$ cat src/rtl/lab3_mem_refill_port_arbiter_if.sv
// Bundle of the two cache memreq/memresp ports, the shared memory port and busy.
// master: the arbiter's view. slave: the caches and memory around it.
interface lab3_mem_refill_port_arbiter_if #(
    parameter int p_req_nbits  = 175,
    parameter int p_resp_nbits = 145
);
    logic                    req0_val;
    logic                    req0_rdy;
    logic [p_req_nbits-1:0]  req0_msg;
    logic                    resp0_val;
    logic                    resp0_rdy;
    logic [p_resp_nbits-1:0] resp0_msg;

    logic                    req1_val;
    logic                    req1_rdy;
    logic [p_req_nbits-1:0]  req1_msg;
    logic                    resp1_val;
    logic                    resp1_rdy;
    logic [p_resp_nbits-1:0] resp1_msg;

    logic                    memreq_val;
    logic                    memreq_rdy;
    logic [p_req_nbits-1:0]  memreq_msg;
    logic                    memresp_val;
    logic                    memresp_rdy;
    logic [p_resp_nbits-1:0] memresp_msg;

    logic                    busy;

    modport master (
        input  req0_val, req0_msg, resp0_rdy,
        input  req1_val, req1_msg, resp1_rdy,
        input  memreq_rdy, memresp_val, memresp_msg,
        output req0_rdy, resp0_val, resp0_msg,
        output req1_rdy, resp1_val, resp1_msg,
        output memreq_val, memreq_msg, memresp_rdy,
        output busy
    );

    modport slave (
        output req0_val, req0_msg, resp0_rdy,
        output req1_val, req1_msg, resp1_rdy,
        output memreq_rdy, memresp_val, memresp_msg,
        input  req0_rdy, resp0_val, resp0_msg,
        input  req1_rdy, resp1_val, resp1_msg,
        input  memreq_val, memreq_msg, memresp_rdy,
        input  busy
    );
endinterface

$ cat src/rtl/lab3_mem_refill_port_arbiter.sv
// Shares one memory port between the instruction cache (requester 0) and the
// data cache (requester 1). One transaction in flight, round-robin on contention,
// the single response is routed back to whoever issued the request.
module lab3_mem_refill_port_arbiter #(
    parameter int p_req_nbits  = 175,
    parameter int p_resp_nbits = 145
) (
    input  logic clk,
    input  logic reset,
    lab3_mem_refill_port_arbiter_if.master bus
);

    // state | meaning
    // IDLE  | no transaction, arbitrating between the two caches
    // SEND  | presenting req_reg to memory until it is accepted
    // WAIT  | memresp_rdy high, waiting for the single response
    // RESP  | presenting resp_reg to the owner until it is accepted
    typedef enum logic [1:0] {
        IDLE = 2'd0,
        SEND = 2'd1,
        WAIT = 2'd2,
        RESP = 2'd3
    } state_t;

    state_t                  state;
    logic                    owner;
    logic                    last_grant;
    logic [p_req_nbits-1:0]  req_reg;
    logic [p_resp_nbits-1:0] resp_reg;

    logic in_idle;
    logic in_send;
    logic in_wait;
    logic in_resp;
    logic any_req;
    logic grant;
    logic req_fire;
    logic resp_fire;

    // State decode; every handshake output is held low while reset is asserted.
    always_comb begin
        in_idle = 1'b0;
        in_send = 1'b0;
        in_wait = 1'b0;
        in_resp = 1'b0;
        if (reset) begin
            case (state)
                IDLE:    in_idle = 1'b1;
                SEND:    in_send = 1'b1;
                WAIT:    in_wait = 1'b1;
                RESP:    in_resp = 1'b1;
                default: ;
            endcase
        end
    end

    // Round-robin pick: a lone requester wins, on contention the one not served last.
    always_comb begin
        any_req   = bus.req0_val | bus.req1_val;
        grant     = (bus.req0_val & bus.req1_val) ? ~last_grant : bus.req1_val;
        req_fire  = in_idle & any_req;
        resp_fire = in_resp & (owner ? bus.resp1_rdy : bus.resp0_rdy);
    end

    assign bus.req0_rdy    = req_fire & ~grant;
    assign bus.req1_rdy    = req_fire & grant;
    assign bus.memreq_val  = in_send;
    assign bus.memreq_msg  = req_reg;
    assign bus.memresp_rdy = in_wait;
    assign bus.resp0_val   = in_resp & ~owner;
    assign bus.resp1_val   = in_resp & owner;
    assign bus.resp0_msg   = resp_reg;
    assign bus.resp1_msg   = resp_reg;
    assign bus.busy        = in_send | in_wait | in_resp;

    // Transaction sequencing and fairness bookkeeping.
    always_ff @(posedge clk) begin
        if (!reset) begin
            state      <= IDLE;
            owner      <= 1'b0;
            last_grant <= 1'b1;
        end else begin
            case (state)
                IDLE: begin
                    if (req_fire) begin
                        owner      <= grant;
                        last_grant <= grant;
                        state      <= SEND;
                    end
                end
                SEND: begin
                    if (bus.memreq_rdy) state <= WAIT;
                end
                WAIT: begin
                    if (bus.memresp_val) state <= RESP;
                end
                RESP: begin
                    if (resp_fire) state <= IDLE;
                end
                default: state <= IDLE;
            endcase
        end
    end

    // Message holding registers; contents are meaningless outside their state.
    always_ff @(posedge clk) begin
        if (req_fire) req_reg <= grant ? bus.req1_msg : bus.req0_msg;
        if (in_wait && bus.memresp_val) resp_reg <= bus.memresp_msg;
    end

    // Memory may only answer while a response is being waited for.
    memresp_only_in_wait: assert property (
        @(posedge clk) disable iff (!reset) bus.memresp_val |-> (state == WAIT)
    );

endmodule

$ cat src/flat_wrapper.sv
// flat-port wrapper written by rule: the top's interface ports become plain ports
module lab3_mem_refill_port_arbiter_flat 
#(
    parameter int p_req_nbits  = 175,
    parameter int p_resp_nbits = 145
)
  (clk, reset, bus_req0_val, bus_req0_msg, bus_resp0_rdy, bus_req1_val, bus_req1_msg, bus_resp1_rdy, bus_memreq_rdy, bus_memresp_val, bus_memresp_msg, bus_req0_rdy, bus_resp0_val, bus_resp0_msg, bus_req1_rdy, bus_resp1_val, bus_resp1_msg, bus_memreq_val, bus_memreq_msg, bus_memresp_rdy, bus_busy);
  lab3_mem_refill_port_arbiter_if #(.p_req_nbits(p_req_nbits), .p_resp_nbits(p_resp_nbits)) bus_i ();
  input  logic clk;
  input  logic reset;
  input wire logic [$bits(bus_i.req0_val)-1:0] bus_req0_val;
  input wire logic [$bits(bus_i.req0_msg)-1:0] bus_req0_msg;
  input wire logic [$bits(bus_i.resp0_rdy)-1:0] bus_resp0_rdy;
  input wire logic [$bits(bus_i.req1_val)-1:0] bus_req1_val;
  input wire logic [$bits(bus_i.req1_msg)-1:0] bus_req1_msg;
  input wire logic [$bits(bus_i.resp1_rdy)-1:0] bus_resp1_rdy;
  input wire logic [$bits(bus_i.memreq_rdy)-1:0] bus_memreq_rdy;
  input wire logic [$bits(bus_i.memresp_val)-1:0] bus_memresp_val;
  input wire logic [$bits(bus_i.memresp_msg)-1:0] bus_memresp_msg;
  output wire logic [$bits(bus_i.req0_rdy)-1:0] bus_req0_rdy;
  output wire logic [$bits(bus_i.resp0_val)-1:0] bus_resp0_val;
  output wire logic [$bits(bus_i.resp0_msg)-1:0] bus_resp0_msg;
  output wire logic [$bits(bus_i.req1_rdy)-1:0] bus_req1_rdy;
  output wire logic [$bits(bus_i.resp1_val)-1:0] bus_resp1_val;
  output wire logic [$bits(bus_i.resp1_msg)-1:0] bus_resp1_msg;
  output wire logic [$bits(bus_i.memreq_val)-1:0] bus_memreq_val;
  output wire logic [$bits(bus_i.memreq_msg)-1:0] bus_memreq_msg;
  output wire logic [$bits(bus_i.memresp_rdy)-1:0] bus_memresp_rdy;
  output wire logic [$bits(bus_i.busy)-1:0] bus_busy;
  assign bus_i.req0_val = bus_req0_val;
  assign bus_i.req0_msg = bus_req0_msg;
  assign bus_i.resp0_rdy = bus_resp0_rdy;
  assign bus_i.req1_val = bus_req1_val;
  assign bus_i.req1_msg = bus_req1_msg;
  assign bus_i.resp1_rdy = bus_resp1_rdy;
  assign bus_i.memreq_rdy = bus_memreq_rdy;
  assign bus_i.memresp_val = bus_memresp_val;
  assign bus_i.memresp_msg = bus_memresp_msg;
  assign bus_req0_rdy = bus_i.req0_rdy;
  assign bus_resp0_val = bus_i.resp0_val;
  assign bus_resp0_msg = bus_i.resp0_msg;
  assign bus_req1_rdy = bus_i.req1_rdy;
  assign bus_resp1_val = bus_i.resp1_val;
  assign bus_resp1_msg = bus_i.resp1_msg;
  assign bus_memreq_val = bus_i.memreq_val;
  assign bus_memreq_msg = bus_i.memreq_msg;
  assign bus_memresp_rdy = bus_i.memresp_rdy;
  assign bus_busy = bus_i.busy;
  lab3_mem_refill_port_arbiter #(.p_req_nbits(p_req_nbits), .p_resp_nbits(p_resp_nbits)) u_core (.clk(clk), .reset(reset), .bus(bus_i));
endmodule
$ cat config.mk
export PLATFORM = asap7
export DESIGN_NAME = lab3_mem_refill_port_arbiter_flat
export DESIGN_NICKNAME = d
export VERILOG_FILES = /design/src/rtl/lab3_mem_refill_port_arbiter_if.sv /design/src/rtl/lab3_mem_refill_port_arbiter.sv /design/src/flat_wrapper.sv
export SDC_FILE = /design/constraint.sdc
export NUM_CORES = 1
export LEC_CHECK = 0
export ABC_AREA = 1
export BUFFER_PORTS_ARGS = -buffer_cell BUFx2_ASAP7_75t_R
export CAP_MARGIN = 10
export CORE_AREA = 2 2 31 31.2
export CORNER = TC
export CTS_CLUSTER_DIAMETER = 30
export DETAILED_ROUTE_END_ITERATION = 12
export DIE_AREA = 0 0 33 33.2
export GPL_TIMING_DRIVEN = 0
export PLACE_DENSITY_LB_ADDON = 0.25
export SETUP_SLACK_MARGIN = 40.0
export SLEW_MARGIN = 0
export SYNTH_ARGS = -nofsm -noshare
export SYNTH_HDL_FRONTEND = slang
export SYNTH_SLANG_ARGS = --single-unit
export TNS_END_PERCENT = 100
$ cat constraint.sdc
# times in ps, capacitances in fF
create_clock -name clk -period 350 [get_ports clk]
set_input_delay 52.5 -clock clk [delete_from_list [all_inputs] [get_ports clk]]
set_output_delay 52.5 -clock clk [all_outputs]
set_load 0.5 [all_outputs]
* Word level (Yosys, flattened, before mapping)
Index checks and enable logic that the tools add are counted.
Storage, ports and cells: register bits 324, output and inout bits 472, logic and storage cells 45
Cells by class: equality and inequality tests 7, muxes and demuxes 16, bitwise logic cells 13, reduce and logical (&&, ||, !) cells 4
Operator list (count):
- $mux 175 | 1
- $mux 1 | 10
- $mux 2 | 4
- $pmux 2 s4 | 1
- $and 1x1->1 | 7
- $eq 2x2->1 const B | 2
- $ne 2x1->1 const B | 2
- $ne 2x2->1 const B | 2
- $reduce_and 4->1 | 1
- $not 1->1 | 3
- $or 1x1->1 | 3
- $eq 2x1->1 const B | 1
- $logic_not 2->1 | 1
- $reduce_and 2->1 | 1
- $logic_and 1x1->1 | 1

* Longest topological paths before layout
Gate-level depths: netlist (run 1).
word-level depth 6, gate-level depth with buffers 8, mapped depth without buffers 7

* Worst setup path after synthesis (run 1)
OpenSTA, ideal clock, no wires.
kind reg-to-output, from reg u_core.state[1], to out bus_req1_rdy, data arrival time 211.1 ps, path slack 86.4 ps, cell stages (with the launch flop) 7, cell sequence DFFHQNx1 -> NAND2x2 -> NOR2x2 -> BUFx6f -> NAND2x2 -> BUFx6f -> INVx1
On the way: word-level cells in the longest chain between the ends 5
Ends and longest elaborated chain:
- start: declaration | line lab3_mem_refill_port_arbiter.sv:25 | state_t state;
- start signal: assignment | line lab3_mem_refill_port_arbiter.sv:79 | state <= IDLE;
- start signal: assignment | line lab3_mem_refill_port_arbiter.sv:88 | state <= SEND;
- start signal: assignment | line lab3_mem_refill_port_arbiter.sv:92 | if (bus.memreq_rdy) state <= WAIT;
- $logic_not 2->1 | line lab3_mem_refill_port_arbiter.sv:47 | case (state)
- $mux 1 | line lab3_mem_refill_port_arbiter.sv:47
- $mux 1 | line lab3_mem_refill_port_arbiter.sv:46 | if (reset) begin
- $and 1x1->1 | line lab3_mem_refill_port_arbiter.sv:61 | req_fire = in_idle & any_req;
- $and 1x1->1 | line lab3_mem_refill_port_arbiter.sv:66 | assign bus.req1_rdy = req_fire & grant;
- end: declaration | line flat_wrapper.sv:23 | output wire logic [$bits(bus_i.req1_rdy)-1:0] bus_req1_rdy;
No other way between the ends.

* Worst setup path after layout (run 1)
from reg u_core.state[1], to out bus_req0_rdy
On the way: word-level cells in the longest chain between the ends 5
Ends and longest elaborated chain:
- $logic_not 2->1 | line lab3_mem_refill_port_arbiter.sv:47
- $mux 1 | line lab3_mem_refill_port_arbiter.sv:47
- $mux 1 | line lab3_mem_refill_port_arbiter.sv:46
- $and 1x1->1 | line lab3_mem_refill_port_arbiter.sv:61
- $and 1x1->1 | line lab3_mem_refill_port_arbiter.sv:65 | assign bus.req0_rdy = req_fire & ~grant;
- end: declaration | line flat_wrapper.sv:20 | output wire logic [$bits(bus_i.req0_rdy)-1:0] bus_req0_rdy;
No other way between the ends.

==> impl_metrics.py, run 1 <==
metrics = {
    "status": {
        "outcome": "completed",
    },
    "clocking": {
        "cts_tree": "done",
        "htree_levels": 1,
        "clk_pin_slew_ps": 19,
        "clock_latency_ps": 95,
        "clockRootBuffer": "BUFx8",
        "cts.sinks": 324,
        "numCtsBuffers": 21,
        "cts_buffer_depth": 3,
    },
    "grt": {
        "m3_usage_pct": 21.20,
        "grt_use_m2_pct": 21.72,
        "grt_pass1_wl_um": 14840,
        "grt_usage_pct": 11.27,
        "busiest_layer": "M2",
        "grt_pass1_vias": 21890,
        "m4_usage_pct": 7.377,
        "grt_max_degree": 23,
        "grt_overflow_total": 0,
    },
    "die": {
        "coreArea_um2": 836.2,
        "io_pins": 975,
        "die_w_um": 33,
        "die-area_um2": 1096,
        "start_util_pct": 26.40,
        "rows": 107,
        "fp.dieH_um": 33.20,
    },
    "placement": {
        "port_buffers": 974,
        "placedCellCount": 3200,
        "gp_congestion": 0.6543,
        "dpl.hpwl_um": 8899,
    },
    "synthesis": {
        "async_flop_share_pct": 0,
        "synth_area_leaders": "DFFHQNx1 43%, AND3x1 18%, BUFx2 8.1%",
        "yosysSeqAreaShare_pct": 42.80,
        "synth_nets": 2461,
        "avgSynthCellArea_um2": 0.1127,
        "yosysUniqueCellTypes": 22,
        "synthFlopType": "DFFHQNx1",
        "synthMostInstantiatedCell": "AND3x1",
        "ys_warn_count": 1,
        "ys_ff_latch": 324,
        "synth_area_um2": 220.8,
        "syn_inst": 1958,
        "synthTopCellsByCount": "448 x AND3x1, 352 x INVx1, 324 x DFFHQNx1, 244 x BUFx2, 170 x AO21x1",
        "synth_top_area_share_pct": 42.80,
        "synth_top_area_cell": "DFFHQNx1",
    },
    "power_and_ir_drop": {
        "peakVddDrop_v": 0.005056,
        "clkPwrFrac_pct": 15.0,
        "switching_share_pct": 32.46,
        "total_power_uw": 6242,
        "power_frac_seq_pct": 37.2,
        "leakage_uw": 0.3216,
        "intPower_uw": 4215,
        "comb_power_share_pct": 47.8,
        "power_density_nw_per_um2": 17760,
        "p_sw_uw": 2026,
    },
    "detailed_routing": {
        "vias": 23780,
        "ant_nets": 0,
        "drt_first_pass_iters": 4,
        "remaining_drc_errors": 0,
        "drtIter0Drc": 484,
        "wl_per_cell_um": 2.856,
        "wl_um": 10850,
        "viasPerCell": 6.259,
    },
    "final_layout": {
        "finalNetCount": 4021,
        "diodes": 0,
        "areaGrowthSynthToFinish_pct": 59.17,
        "stdcell_count": 3800,
        "drive_above_1_share_pct": 53.09,
    },
    "setup_path": {
        "crit_chain": "NAND2x2 -> NOR2x2 -> BUFx6f -> NAND2x2 -> INVx2 -> BUFx6f -> BUFx6f",
        "slowest_delay_ps": 74,
        "reg2reg_depth": 9,
        "cp_slowest_cell": "DFFHQNx2",
        "crit_required_ps": 298,
        "crit_type": "reg2out",
        "cp-start-kind": "register",
        "worst_setup_path_end_kind": "output pin",
        "cp_common_cell": "BUFx6f",
        "cp.arrival_ps": 291,
        "worstPathMaxFanout": 4,
    },
    "worst_hold_path": {
        "hp-class": "in2reg",
        "holdPathStages": 3,
    },
    "sta": {
        "maxSlewViolCount": 0,
        "finClkSkew_ps": 10.41,
        "hold_viol": 0,
        "finalSetupViolations": 0,
        "tightest_slew_ps": 67.20,
        "finalCritPeriodShare_pct": 98.08,
        "fmax_ghz": 2.913,
        "timing.hold.ws_ps": 4.859,
        "rsz0062_at_grt": "true",
        "slew_headroom_pct": 79.00,
        "finalCriticalPeriod_ps": 343.3,
    },
    "flow_run": {
        "cap_violations": 0,
    },
}
state kept, by name, summed over array words and instances, names as in the netlist:
| name | cells |
|---|---|
| u_core.owner | 1 |
| u_core.last_grant | 1 |
| u_core.bus.resp0_msg | 145 |
| u_core.bus.memreq_msg | 175 |
| u_core.state | 2 |
layout by cell type (no fill, tap or decap), types with 3 or more instances in the layout:
cell	instances
AND3x1	448
BUFx4f	9
NAND2x1	28
OAI21x1	30
BUFx6f	18
NOR2x1	155
NAND2x2	5
DFFHQNx1	323
AO21x1	170
OR3x1	150
INVx2	4
BUFx2	1738
BUFx10	3
BUFx16f	18
BUFx3	57
BUFx8	3
INVx1	349
layout make-up:
cell class | count | area, µm²
timing repair buffer | 1537 | 112.7
multi-input combinational | 997 | 88.91
fill | 4409 | 484.8
buffer | 282 | 22.67
clock buffer | 31 | 8.281
tap | 268 | 7.815
clock inverter | 6 | 0.8165
sequential | 324 | 94.49
inverter | 355 | 15.67
per-stage QoR:
| stage | instance area, µm² | setup WS, ps | util, % | TNS (ps) |
|---|---|---|---|---|
| floorplan | 220.8 | 86.36 | - | 0 |
| detailed placement | 299.6 | 31.97 | 35.83 | 0 |
| global placement | 299.6 | 35.36 | 35.83 | 0 |
| CTS | 350.4 | -1.342 | 41.90 | -1.342 |
| finish | 351.4 | 6.736 | 42.02 | 0 |
| global route | 351.4 | -8.702 | 42.02 | -14.30 |
kinds of logic (layout without fill, tap and decap cells):
kind of cell           Yosys count  in the layout  synth area share [%]
and+or+nand+nor                794            794                 31.70
DFF                            324            324                 42.80
buffers and inverters          637           2211                 17.03
AOI/OAI and AO/OA              203            203                 8.474
metal layers:
layer	routed length, µm	share of wire [%]
M2	3560	33
M3	4637	43
M4	1725	16
M5	910	8.4
M6	5	0.046
M7	13	0.12
worst paths after layout:
| check | start | to | slack, ps |
|---|---|---|---|
| worst min-delay path | bus_req0_msg[75] | u_core.bus.memreq_msg[75]$_DFFE_PP_ | 5 |
| worst max-delay path | u_core.state[1]$_SDFFE_PN0P_ | bus_req0_rdy | 7 |
| worst min register to register | u_core.bus.resp0_msg[108]$_DFFE_PP_ | u_core.bus.resp0_msg[108]$_DFFE_PP_ | 68 |
| worst max register to register | u_core.state[0]$_SDFFE_PN0P_ | u_core.bus.memreq_msg[19]$_DFFE_PP_ | 53 |
critical path, delay by kind of cell (launching register included):
family / cells / cell delay (ps)
DFF: 1 / 74
buffers and inverters: 4 / 68
and+or+nand+nor: 3 / 51
power groups by stage:
stage | logic (µW) | registers [µW] | clock network (µW)
3_3_place_gp | 2740 | 2360 | 0
4_1_cts | 3000 | 2320 | 943
5_1_grt | 3160 | 2350 | 976
2_1_floorplan | 1480 | 2330 | 0
3_5_place_dp | 2740 | 2360 | 0
6_report | 2980 | 2320 | 935
what timing repair did:
item | in CTS | in global routing
endpoints found under the hold margin | 321 | 1
setup buffers | 19 | 6
pin swaps | 3 | 2
hold buffers | 537 | 1
endpoints found under the setup margin | 14 | 69
resized for setup | 24 | 20
No activity file was read; power rests on OpenSTA's default activity.
==> run 2: changes to the inputs <==
Clock period 350 ps to 435 ps, I/O delays scaled along.
==> impl_metrics.py, run 2 (synthesis gave the netlist of run 1 again) <==
metrics = {
    "status": {
        "outcome": "completed",
    },
    "die": {
        "start_util_pct": 26.40,
        "die-area_um2": 1096,
        "die_w_um": 33,
        "coreArea_um2": 836.2,
        "rows": 107,
        "fp.dieH_um": 33.20,
        "io_pins": 975,
    },
    "power_and_ir_drop": {
        "peakVddDrop_v": 0.004093,
        "power_frac_seq_pct": 38.4,
        "leakage_uw": 0.2913,
        "switching_share_pct": 32.51,
        "intPower_uw": 3283,
        "comb_power_share_pct": 46.2,
        "clkPwrFrac_pct": 15.5,
        "p_sw_uw": 1582,
        "power_density_nw_per_um2": 15080,
    },
    "grt": {
        "grt_pass1_wl_um": 14240,
        "grt_pass1_vias": 19830,
        "grt_max_degree": 23,
        "grt_overflow_total": 0,
        "grt_usage_pct": 10.99,
    },
    "final_layout": {
        "mostFrequentLayoutCell": "BUFx2",
        "fin_util_pct": 38.59,
        "drive_above_1_share_pct": 47.39,
        "areaGrowthSynthToFinish_pct": 46.17,
        "largest_reg_flops": 175,
        "diodes": 0,
        "final_cell_mix": "1400 x BUFx2, 448 x AND3x1, 351 x INVx1",
        "finalNetCount": 3646,
    },
    "setup_path": {
        "cp-start-kind": "register",
        "worst_setup_path_end_kind": "output pin",
        "crit_required_ps": 370,
        "reg2reg_depth": 7,
        "crit_type": "reg2out",
        "worstPathMaxFanout": 10,
        "cp.arrival_ps": 314,
    },
    "clocking": {
        "clk_pin_slew_ps": 18,
        "cts_buffer_depth": 3,
        "clock_latency_ps": 95,
        "cts_tree": "done",
        "cts.sinks": 324,
        "htree_levels": 1,
        "numCtsBuffers": 21,
        "clockRootBuffer": "BUFx8",
    },
    "placement": {
        "port_buffers": 974,
        "gp_congestion": 0.6543,
        "dpl.hpwl_um": 8899,
    },
    "detailed_routing": {
        "remaining_drc_errors": 0,
        "viasPerCell": 6.454,
        "drtIter0Drc": 428,
        "wl_um": 10630,
        "drt_first_pass_iters": 4,
        "vias": 22110,
        "ant_nets": 0,
        "wl_per_cell_um": 3.102,
    },
    "sta": {
        "slew_headroom_pct": 73.85,
        "finClkSkew_ps": 10.51,
        "hold_viol": 0,
        "finalSetupTns_ps": 0,
        "maxSlewViolCount": 0,
        "finalCritPeriodShare_pct": 87.13,
        "fmax_ghz": 2.638,
        "finalCriticalPeriod_ps": 379.0,
        "tightest_slew_ps": 83.67,
        "rsz0062_at_grt": "true",
        "finalSetupViolations": 0,
    },
    "flow_run": {
        "cap_violations": 0,
    },
    "worst_hold_path": {
        "holdPathStages": 3,
        "hp-class": "in2reg",
    },
}
run 2: repair_timing:
action / in CTS / in global routing
endpoints found under the hold margin: 130 / 0
setup buffers: 5 / 3
pin swaps: 2 / 1
resized for setup: 5 / 1
setup endpoints to repair: 3 / 3
hold buffers: 180 / 0
run 2: final cells by class:
cell class | count | area, µm²
plain buffers | 282 | 22.05
well taps | 268 | 7.815
flip-flops and latches | 324 | 94.49
clock inverters | 6 | 0.8165
multi-input cells | 997 | 88.79
inverters | 355 | 15.62
fillers | 4439 | 513.5
clock buffers | 31 | 8.281
repair buffers | 1162 | 84.83
run 2: stage by stage:
step	std cells	instance area, µm²	total power (µW)	hold WS (ps)	worst slack, ps
floorplan	1958	220.8	3069	65.64	158.6
global placement	3200	299.6	4104	67.70	106.6
detailed placement	3200	299.6	4101	67.53	104.2
CTS	3422	322.4	4905	0.06692	42.87
global route	3425	322.7	5056	0.4323	39.29
finish	3425	322.7	4865	5.753	55.97
run 2: final timing paths:
check        slack (ps)                                start                                   to
max                  56         u_core.state[1]$_SDFFE_PN0P_                         bus_req0_rdy
min                   6                  bus_memresp_msg[79]   u_core.bus.resp0_msg[79]$_DFFE_PP_
max reg2reg         138         u_core.state[1]$_SDFFE_PN0P_  u_core.bus.memreq_msg[75]$_DFFE_PP_
min reg2reg          68  u_core.bus.resp0_msg[102]$_DFFE_PP_  u_core.bus.resp0_msg[102]$_DFFE_PP_
run 2: power groups by stage:
| stage | clock, µW | combinational [µW] | sequential, µW |
|---|---|---|---|
| after detailed placement | 0 | 2200 | 1900 |
| final | 752 | 2250 | 1870 |
| after CTS | 759 | 2280 | 1870 |
| after floorplan | 0 | 1190 | 1880 |
| after global routing | 786 | 2380 | 1890 |
| after global placement | 0 | 2200 | 1900 |
run 2: critical path, cell delays in order (launching register included):
cell      delay (ps)
DFFHQNx2          76
NAND2x2           24
NOR2x2            18
BUFx6f            22
NAND2x1           15
INVx2             13
BUFx4f            26
BUFx2             23
run 2: routing by layer:
layer  wire length, µm  GRT usage (%)  vias to the layer above
M1                   -              -                     8425
M2                3401          20.45                    11110
M3                4263          19.38                     1891
M4                1869          8.623                      663
M5                1077          6.301                       12
M6                   1              0                        4
M7                  12         0.1109                        -
==> run 3: changes to the inputs <==
Clock period 435 ps to 420 ps, I/O delays scaled along.
==> impl_metrics.py, run 3 (synthesis gave the netlist of run 1 again) <==
metrics = {
    "sta": {
        "tightest_slew_ps": 83.46,
        "rsz0062_at_grt": "true",
        "finalSetupTns_ps": 0,
        "fmax_ghz": 2.723,
        "maxSlewViolCount": 0,
        "finClkSkew_ps": 10.16,
        "hold_viol": 0,
        "slew_headroom_pct": 73.92,
        "finalSetupViolations": 0,
        "finalCritPeriodShare_pct": 87.44,
        "finalCriticalPeriod_ps": 367.3,
    },
    "detailed_routing": {
        "drtIter0Drc": 463,
        "viasPerCell": 6.384,
        "m4_length_um": 1795,
        "wl_um": 10670,
        "drt_first_pass_iters": 4,
        "dr_wl_m3_um": 4330,
        "top_layer_used": "M7",
        "wl_per_cell_um": 3.028,
        "wl_m2_um": 3482,
        "vias": 22500,
        "ant_nets": 0,
        "remaining_drc_errors": 0,
    },
    "setup_path": {
        "worstPathMaxFanout": 10,
        "worst_setup_path_end_kind": "output pin",
        "crit_type": "reg2out",
        "crit_required_ps": 357,
        "cp.arrival_ps": 304,
        "cp-start-kind": "register",
    },
    "flow_run": {
        "cap_violations": 0,
    },
    "clocking": {
        "cts_tree": "done",
        "htree_levels": 1,
        "cts.sinks": 324,
        "clk_pin_slew_ps": 18,
        "clockRootBuffer": "BUFx8",
        "numCtsBuffers": 21,
        "cts_buffer_depth": 3,
        "clock_latency_ps": 95,
    },
    "grt": {
        "grt_pass1_vias": 20280,
        "grt_usage_pct": 11.04,
        "grt_pass1_wl_um": 14360,
        "grt_overflow_total": 0,
        "grt_max_degree": 23,
    },
    "die": {
        "die_w_um": 33,
        "fp.dieH_um": 33.20,
        "rows": 107,
        "start_util_pct": 26.40,
        "coreArea_um2": 836.2,
        "io_pins": 975,
        "die-area_um2": 1096,
    },
    "final_layout": {
        "fill_cells": 4432,
        "largest_reg_flops": 175,
        "drive_above_1_share_pct": 49.03,
        "final_cell_mix": "1491 x BUFx2, 448 x AND3x1, 351 x INVx1",
        "diodes": 0,
        "finalNetCount": 3746,
        "areaGrowthSynthToFinish_pct": 49.59,
        "regArea_um2": 94.49,
        "mostFrequentLayoutCell": "BUFx2",
        "multiInputGateArea_um2": 88.85,
    },
    "status": {
        "outcome": "completed",
    },
    "placement": {
        "port_buffers": 974,
        "gp_congestion": 0.6543,
        "dpl.hpwl_um": 8899,
    },
    "power_and_ir_drop": {
        "total_power_uw": 5089,
        "peakVddDrop_v": 0.004237,
        "leakage_uw": 0.2994,
        "power_density_nw_per_um2": 15410,
    },
    "worst_hold_path": {
        "hp-class": "in2reg",
    },
}
-- run 3: cell types whose count changed in the layout (fill, tap and decap cells not counted), sizes merged --
| cell | delta |
|---|---|
| BUF | +100 |
-- run 3: per-stage QoR --
stage | utilization, % | instance area (µm²) | worst slack [ps] | hold WS (ps) | instances
detailed placement | 35.83 | 299.6 | 91.47 | 67.53 | 3200
finish | 39.49 | 330.2 | 52.73 | 3.582 | 3525
floorplan | - | 220.8 | 145.9 | 65.64 | 1958
global placement | 35.83 | 299.6 | 94.86 | 67.70 | 3200
global route | 39.49 | 330.2 | 38.33 | 0.1277 | 3525
CTS | 39.27 | 328.3 | 37.00 | 0.03344 | 3502
-- run 3: power breakdown --
part | internal, µW | switching [µW] | total (µW)
Combinational | 1300 | 1070 | 2380
Clock | 421 | 358 | 779
Sequential | 1710 | 222 | 1930
Total | 3440 | 1650 | 5090
-- run 3: worst max-delay path, stage by stage (launching register included) --
cell      delay [ps]
DFFHQNx2          75
NAND2x2           27
NOR2x2            15
BUFx6f            23
NAND2x2           12
INVx2             11
BUFx6f            22
BUFx2             21
-- run 3: repair_timing --
| action | in CTS | in global routing |
|---|---|---|
| setup buffers | 9 | 8 |
| gates resized for setup | 7 | 3 |
| endpoints found under the hold margin | 185 | 15 |
| hold buffers | 256 | 15 |
| setup endpoints to repair | 3 | 2 |
| pin swaps | 3 | 3 |
-- run 3: path summary, 6_finish.rpt --
path	slack [ps]	from	depth (start not counted)	to
max	53	u_core.state[1]$_SDFFE_PN0P_	7	bus_req0_rdy
max reg2reg	112	u_core.state[1]$_SDFFE_PN0P_	8	u_core.bus.memreq_msg[82]$_DFFE_PP_
min	4	bus_memresp_msg[79]	3	u_core.bus.resp0_msg[79]$_DFFE_PP_
min reg2reg	68	u_core.bus.resp0_msg[107]$_DFFE_PP_	2	u_core.bus.resp0_msg[107]$_DFFE_PP_
-- run 3: per-layer routing --
metal / GRT usage (%) / vias to the layer above
M1: - / 8625
M2: 20.99 / 11320
M3: 19.71 / 1902
M4: 8.040 / 641
M5: 6.130 / 10
M6: 0 / 2
M7: 0.1109 / -
-- run 3: final cells by class --
class,count,area share [%]
sequential,324,28.61
timing repair buffer,1262,27.93
multi-input combinational,997,26.91
buffer,282,6.693
inverter,355,4.733
clock buffer,31,2.508
tap,268,2.366
clock inverter,6,0.2472
